`src/rtl/jk_ubus_slave_mem.sv`:
```
// UBUS slave responder backed by an internal register-file memory: wait states, 1/2/4/8-beat bursts, error responses.
// Define JK_UBUS_SLAVE_STATS_EN to add saturating rd_cnt/wr_cnt/err_cnt ports.
module jk_ubus_slave_mem #(
  parameter int                DATA_W    = 8,
  parameter int                ADDR_W    = 16,
  parameter logic [ADDR_W-1:0] BASE_ADDR = '0,
  parameter int                DEPTH     = 256
) (
  input  logic              clk,
  input  logic              reset,
  input  logic [ADDR_W-1:0] addr,
  input  logic [1:0]        size,
  input  logic              read,
  input  logic              write,
  input  logic              bip,
  input  logic [DATA_W-1:0] data_in,
  output logic [DATA_W-1:0] data_out,
  output logic              data_oe,
  output logic              wait_state,
  output logic              error,
  input  logic [2:0]        wait_cfg
`ifdef JK_UBUS_SLAVE_STATS_EN
  ,
  output logic [15:0]       rd_cnt,
  output logic [15:0]       wr_cnt,
  output logic [15:0]       err_cnt
`endif
);
  // state | meaning
  // IDLE  | waiting for an address phase
  // DATA  | serving burst beats: wait cycles, then the completing cycle
  // ERR   | error asserted once per beat of a rejected burst
  localparam logic [1:0] IDLE = 2'd0;
  localparam logic [1:0] DATA = 2'd1;
  localparam logic [1:0] ERR  = 2'd2;

  localparam int OFF_W = (DEPTH > 1) ? $clog2(DEPTH) : 1;
  localparam int EXT_W = ADDR_W + 2;
  localparam logic [EXT_W-1:0] DEPTH_X = EXT_W'(DEPTH);

  logic [DATA_W-1:0] mem [DEPTH];

  logic [1:0]       state;
  logic [OFF_W-1:0] offset;
  logic [3:0]       beats;
  logic [2:0]       wcnt;
  logic [2:0]       ecnt;
  logic             dir_wr;

  logic             req;
  logic [3:0]       beats_req;
  logic [EXT_W-1:0] off_full;
  logic [EXT_W-1:0] end_full;
  logic             in_window;
  logic             fits;
  logic [OFF_W-1:0] off_req;
  logic [OFF_W-1:0] offset_nx;
  logic             beat_done;
  logic             last_beat;
  logic             mem_we;

  // Two extra bits keep below-base addresses and window-end overflow out of range.
  always_comb begin
    req       = read ^ write;
    beats_req = 4'd1 << size;
    off_full  = {2'b00, addr} - {2'b00, BASE_ADDR};
    end_full  = off_full + EXT_W'(beats_req);
    in_window = off_full < DEPTH_X;
    fits      = end_full <= DEPTH_X;
    off_req   = off_full[OFF_W-1:0];
    offset_nx = offset + OFF_W'(1);
    beat_done = (state == DATA) && (wcnt == 3'd0);
    last_beat = (beats == 4'd1) || !bip;
    mem_we    = beat_done && dir_wr;
  end

  always_ff @(posedge clk) begin
    if (mem_we) mem[offset] <= data_in;
  end

  // Outputs are registered for the cycle being entered, so a zero-wait read shows data in N+1.
  always_ff @(posedge clk or posedge reset) begin
    if (reset) begin
      state      <= IDLE;
      offset     <= '0;
      beats      <= '0;
      wcnt       <= '0;
      ecnt       <= '0;
      dir_wr     <= 1'b0;
      data_out   <= '0;
      data_oe    <= 1'b0;
      wait_state <= 1'b0;
      error      <= 1'b0;
    end else begin
      data_out   <= '0;
      data_oe    <= 1'b0;
      wait_state <= 1'b0;
      error      <= 1'b0;
      case (state)
        IDLE: begin
          if (req && in_window) begin
            if (fits) begin
              state      <= DATA;
              offset     <= off_req;
              beats      <= beats_req;
              dir_wr     <= write;
              wcnt       <= wait_cfg;
              wait_state <= (wait_cfg != 3'd0);
              if (read && (wait_cfg == 3'd0)) begin
                data_oe  <= 1'b1;
                data_out <= mem[off_req];
              end
            end else begin
              state <= ERR;
              ecnt  <= 3'(beats_req - 4'd1);
              error <= 1'b1;
            end
          end
        end
        DATA: begin
          if (wcnt != 3'd0) begin
            wcnt <= wcnt - 3'd1;
            if (wcnt == 3'd1) begin
              if (!dir_wr) begin
                data_oe  <= 1'b1;
                data_out <= mem[offset];
              end
            end else begin
              wait_state <= 1'b1;
            end
          end else if (last_beat) begin
            state <= IDLE;
          end else begin
            offset     <= offset_nx;
            beats      <= beats - 4'd1;
            wcnt       <= wait_cfg;
            wait_state <= (wait_cfg != 3'd0);
            if (!dir_wr && (wait_cfg == 3'd0)) begin
              data_oe  <= 1'b1;
              data_out <= mem[offset_nx];
            end
          end
        end
        ERR: begin
          if (ecnt == 3'd0) begin
            state <= IDLE;
          end else begin
            ecnt  <= ecnt - 3'd1;
            error <= 1'b1;
          end
        end
        default: state <= IDLE;
      endcase
    end
  end

`ifdef JK_UBUS_SLAVE_STATS_EN
  logic err_enter;
  assign err_enter = (state == IDLE) && req && in_window && !fits;

  always_ff @(posedge clk or posedge reset) begin
    if (reset) begin
      rd_cnt  <= '0;
      wr_cnt  <= '0;
      err_cnt <= '0;
    end else begin
      if (beat_done && !dir_wr && (rd_cnt != 16'hFFFF)) rd_cnt <= rd_cnt + 16'd1;
      if (beat_done && dir_wr && (wr_cnt != 16'hFFFF)) wr_cnt <= wr_cnt + 16'd1;
      if (err_enter && (err_cnt != 16'hFFFF)) err_cnt <= err_cnt + 16'd1;
    end
  end
`endif

endmodule

```
`config.mk`:
```
export PLATFORM = asap7
export DESIGN_NAME = jk_ubus_slave_mem
export DESIGN_NICKNAME = d
export VERILOG_FILES = /design/src/rtl/jk_ubus_slave_mem.sv
export SDC_FILE = /design/constraint.sdc
export NUM_CORES = 2
export LEC_CHECK = 0
export ABC_AREA = 0
export ABC_CLOCK_PERIOD_IN_PS = 460
export BUFFER_PORTS_ARGS = -buffer_cell BUFx3_ASAP7_75t_R
export CORE_MARGIN = 2.5
export CORE_UTILIZATION = 35
export CORNER = TC
export DETAILED_ROUTE_END_ITERATION = 10
export GPL_TIMING_DRIVEN = 0
export PLACE_DENSITY_LB_ADDON = 0.15
export SETUP_SLACK_MARGIN = 50.0
export SLEW_MARGIN = 20
export SYNTH_ARGS = -nofsm -noshare
export SYNTH_HDL_FRONTEND = slang
export SYNTH_SLANG_ARGS = --single-unit
```
`constraint.sdc`:
```
# times in ps, capacitances in fF
create_clock -name clk -period 460 [get_ports clk]
set_clock_uncertainty 10 [all_clocks]
set_input_delay 69 -clock clk [delete_from_list [all_inputs] [get_ports clk]]
set_output_delay 69 -clock clk [all_outputs]
set_load 0.5 [all_outputs]
```
==> results.toml <==
[die]
dieWidth_um = 81.0
core_area_um2 = 5740
start_util_pct = 35.2
placementRows = 280
io_pins = 45
die_y_um = 81.0
die_area_um2 = 6570

[yosys]
seq_area_frac_synth_pct = 30.1
avgSynthCellArea_um2 = 0.116
synth_area_leader_cell = "DFFHQNx1"
synth_top_area_share_pct = 29.5
synthFlopType = "DFFHQNx1"
yosysWarnings = 1
async_flop_share_pct = 1.54
netlist_instances = 17400
netlist_top_cells_area = "DFFHQNx1 (30%), NAND2x1 (13%), OA211x2 (11%), AO21x1 (7.9%), OA21x2 (6.7%)"
syn-cell-area_um2 = 2020
ys_ff_latch = 2080
yosysUniqueCellTypes = 47

[critical_path]
critical_path_arrival_ps = 797
slowest_delay_ps = 90
crit_path_cell_trace = "BUFx3, BUFx3, BUFx2, BUFx2, BUFx2, OA211x2, OR3x1, AO32x1, OR4x1, AO32x1, AO21x2"
worst-setup-path-type = "primary input to flop"
path_delay_family = "buffers and inverters"
crit_required_ps = 598
worst-path-buf-inv = 5
r2r-start = "offset[0]$_DFFE_PP0P_"
reg2reg_setup_slack_ps = -191
cp-start-kind = "primary input"
crit_path_end_kind = "flop"
cp_max_fo = 10
rr_worst_depth = 13
rr_endpoint = "data_out[3]$_DFF_PP0_"
slowest_stage = "BUFx2"
crit_top_cell = "BUFx2"

[final_layout]
final_cell_mix = "NAND2x1 (3,039), DFFHQNx1 (2,048), OA211x2 (1,926)"
layout_commonest_cell = "NAND2x1"
areaGrowthSynthToFinish_pct = 8.83
fin_cells = 19000
diodes = 0
n_fill_cell = 29600
final_nets = 17900
multi_input_area_um2 = 1220
ff_latch_area_um2 = 609
drive_gt1_share_pct = 37.1

[grt]
grt_usage_pct = 37.6
grt_pass1_vias = 182000
grt-ovfl-total = 0
grt_max_degree = 26
grt_pass1_wl_um = 249000

[routing]
post_drt_wl_per_cell_um = 11.6
drt_iter0_markers = 17700
vias = 285000
drc = 0
wl_um = 221000
first_pass_iters = 8
ant_nets = 0
vias_per_cell = 15.0

[run_status]
failed_checks = "negative setup slack"
outcome = "finished with violations"

[min_path]
hp-start = "data_in[6]"
whs_endpoint = "mem[190][6]$_DFFE_PP_"
min_path_cells = 6
worstHoldPathType = "primary input to flop"

[clock_network]
worst_setup_hold_path_clk_slew_ps = 19
cts_buffer_depth = 4
h-tree-depth = 3
cts-root-buf = "BUFx16f"
clock_latency_ps = 171
cts.sinks = 2080
cts_tree = "built"
cts_made_buffers = 121

[sta]
fin_crit_sh_pct = 143
fmax_mhz = 1520
hold_viol_final = 0
whs_ps = 15.7
max_slew_margin_pct = 4.06
period_needed_ps = 659
worst_slack_ps = -199
setup_viol = 2042
drv_slew = 0
rsz0062_at_grt = "yes"
worst_pin_slew_ps = 307

[power]
seqPwrFrac_pct = 43.6
swShare_pct = 28.3
p_per_area_nw_per_um2 = 5530
p_leak_nw = 2560
netSwitchingPower_mw = 3.45
internal_power_mw = 8.72
max-vdd-ir-drop_mv = 6.99
comb_power_share_pct = 12.4
power_frac_clock_pct = 43.9

[run]
drv_cap = 0

[place]
dp_hpwl_um = 149000
dp_cells = 18500
gp_congestion = 1.05
io_buffers = 31
-- layer usage --
metal / up-vias / wire (um) / GRT usage [%]
M7: - / 15200 / 18.1
M2: 131000 / 43200 / 48.4
M3: 47000 / 63300 / 47.6
M1: 62100 / - / -
M4: 26000 / 44300 / 36.3
M5: 12600 / 34700 / 35.2
M6: 6839 / 20300 / 25.0
-- how the worst max path moves through the flow --
| stage | start | to | slack (ps) | cells past startpoint |
|---|---|---|---|---|
| 2_1_floorplan | offset[1]$_DFFE_PP0P_ | data_out[4]$_DFF_PP0_ | 45 | 13 |
| 3_3_place_gp | offset[2]$_DFFE_PP0P_ | mem[70][3]$_DFFE_PP_ | -273 | 11 |
| 3_5_place_dp | offset[2]$_DFFE_PP0P_ | mem[70][3]$_DFFE_PP_ | -267 | 11 |
| 4_1_cts | offset[1]$_DFFE_PP0P_ | data_out[6]$_DFF_PP0_ | -117 | 13 |
| 5_1_grt | offset[0]$_DFFE_PP0P_ | data_out[2]$_DFF_PP0_ | -133 | 14 |
| 6_report | addr[1] | data_out[4]$_DFF_PP0_ | -199 | 11 |
-- worst register-to-register path, stage delays in order, from the launching register on --
cell,delay [ps]
DFFASRHQNx1,55
BUFx3,28
BUFx2,48
NOR2x2,30
XNOR2x2,43
BUFx3,64
BUFx12f,47
AOI211x1,58
OR3x1,35
AND3x1,29
OR3x2,57
AO221x1,51
OA21x2,33
NAND3x2,23
-- flip-flops by register name (all words and copies together) (netlist names) --
name and cells:
beats 4, data_oe 1, data_out 8, dir_wr 1, ecnt 3, error 1, mem 2048, offset 8
state 2, wait_state 1, wcnt 3
-- power groups by stage --
stage	Combinational (mW)	Clock, mW	Sequential, mW
after detailed placement	1.22	0	5.51
after CTS	1.24	5.22	5.33
after floorplan	0.632	0	5.51
after global placement	1.22	0	5.51
after global routing	1.31	5.37	5.30
final	1.52	5.35	5.31
-- through the flow --
stage	setup slack, ps	total power [mW]	area (um2)	utilization [%]	setup TNS [ps]
2_1_floorplan	44.6	6.15	2030	-	0
3_3_place_gp	-273	6.74	2060	35.8	-308276
3_5_place_dp	-267	6.73	2060	35.8	-303573
4_1_cts	-117	11.8	2170	37.8	-86271
5_1_grt	-133	12.0	2200	38.3	-93562
6_report	-199	12.2	2200	38.3	-161515
-- synth_stat cells (all sizes together) (4+ instances only) --
cell / instances
XNOR2: 9
NOR3: 6
AO32: 254
OA21: 1332
AOI21: 152
AND4: 116
AO22: 37
OR2: 57
AO221: 48
NOR2: 681
OR3: 656
AO33: 6
OAI21: 38
AOI221: 8
NAND2: 3064
OA22: 18
INV: 1197
AOI211: 273
AOI22: 32
DFFASRHQN: 32
OA33: 263
AO31: 4
BUF: 1901
OR4: 90
OA211: 1926
AND2: 543
OR5: 8
DFFHQN: 2048
AO21: 1820
NAND3: 6
AND3: 787
AND5: 5
OA221: 6
OAI22: 13
-- cell families after synthesis --
| kind of cell | Yosys count | share of synthesized area (%) |
|---|---|---|
| fa+ha+maj | 1 | 0.00649 |
| buf+inv | 3098 | 9.70 |
| xor+xnor | 9 | 0.0714 |
| simple gates | 6019 | 26.2 |
| other cells | 1 | 0.00216 |
| flops | 2080 | 30.1 |
| compound gates | 6237 | 33.9 |
-- what timing repair did --
action	4_1_cts	5_1_grt
setup buffers	74	58
pin swaps	22	67
hold endpoints to repair	396	0
hold buffers	112	0
resized for setup	995	1080
setup endpoints to repair	2062	2064
cloned	8	6
-- cell type report --
type | count | share of cell area, %
buffer | 1901 | 8.54
clock buffer | 167 | 2.76
clock inverter | 54 | 0.421
inverter | 1197 | 2.38
multi-input combinational | 12300 | 55.5
sequential | 2080 | 27.7
tap | 983 | 1.30
tie | 32 | 0.0636
timing repair buffer | 296 | 1.32
Note: power is estimated with default switching activity, not from simulation.
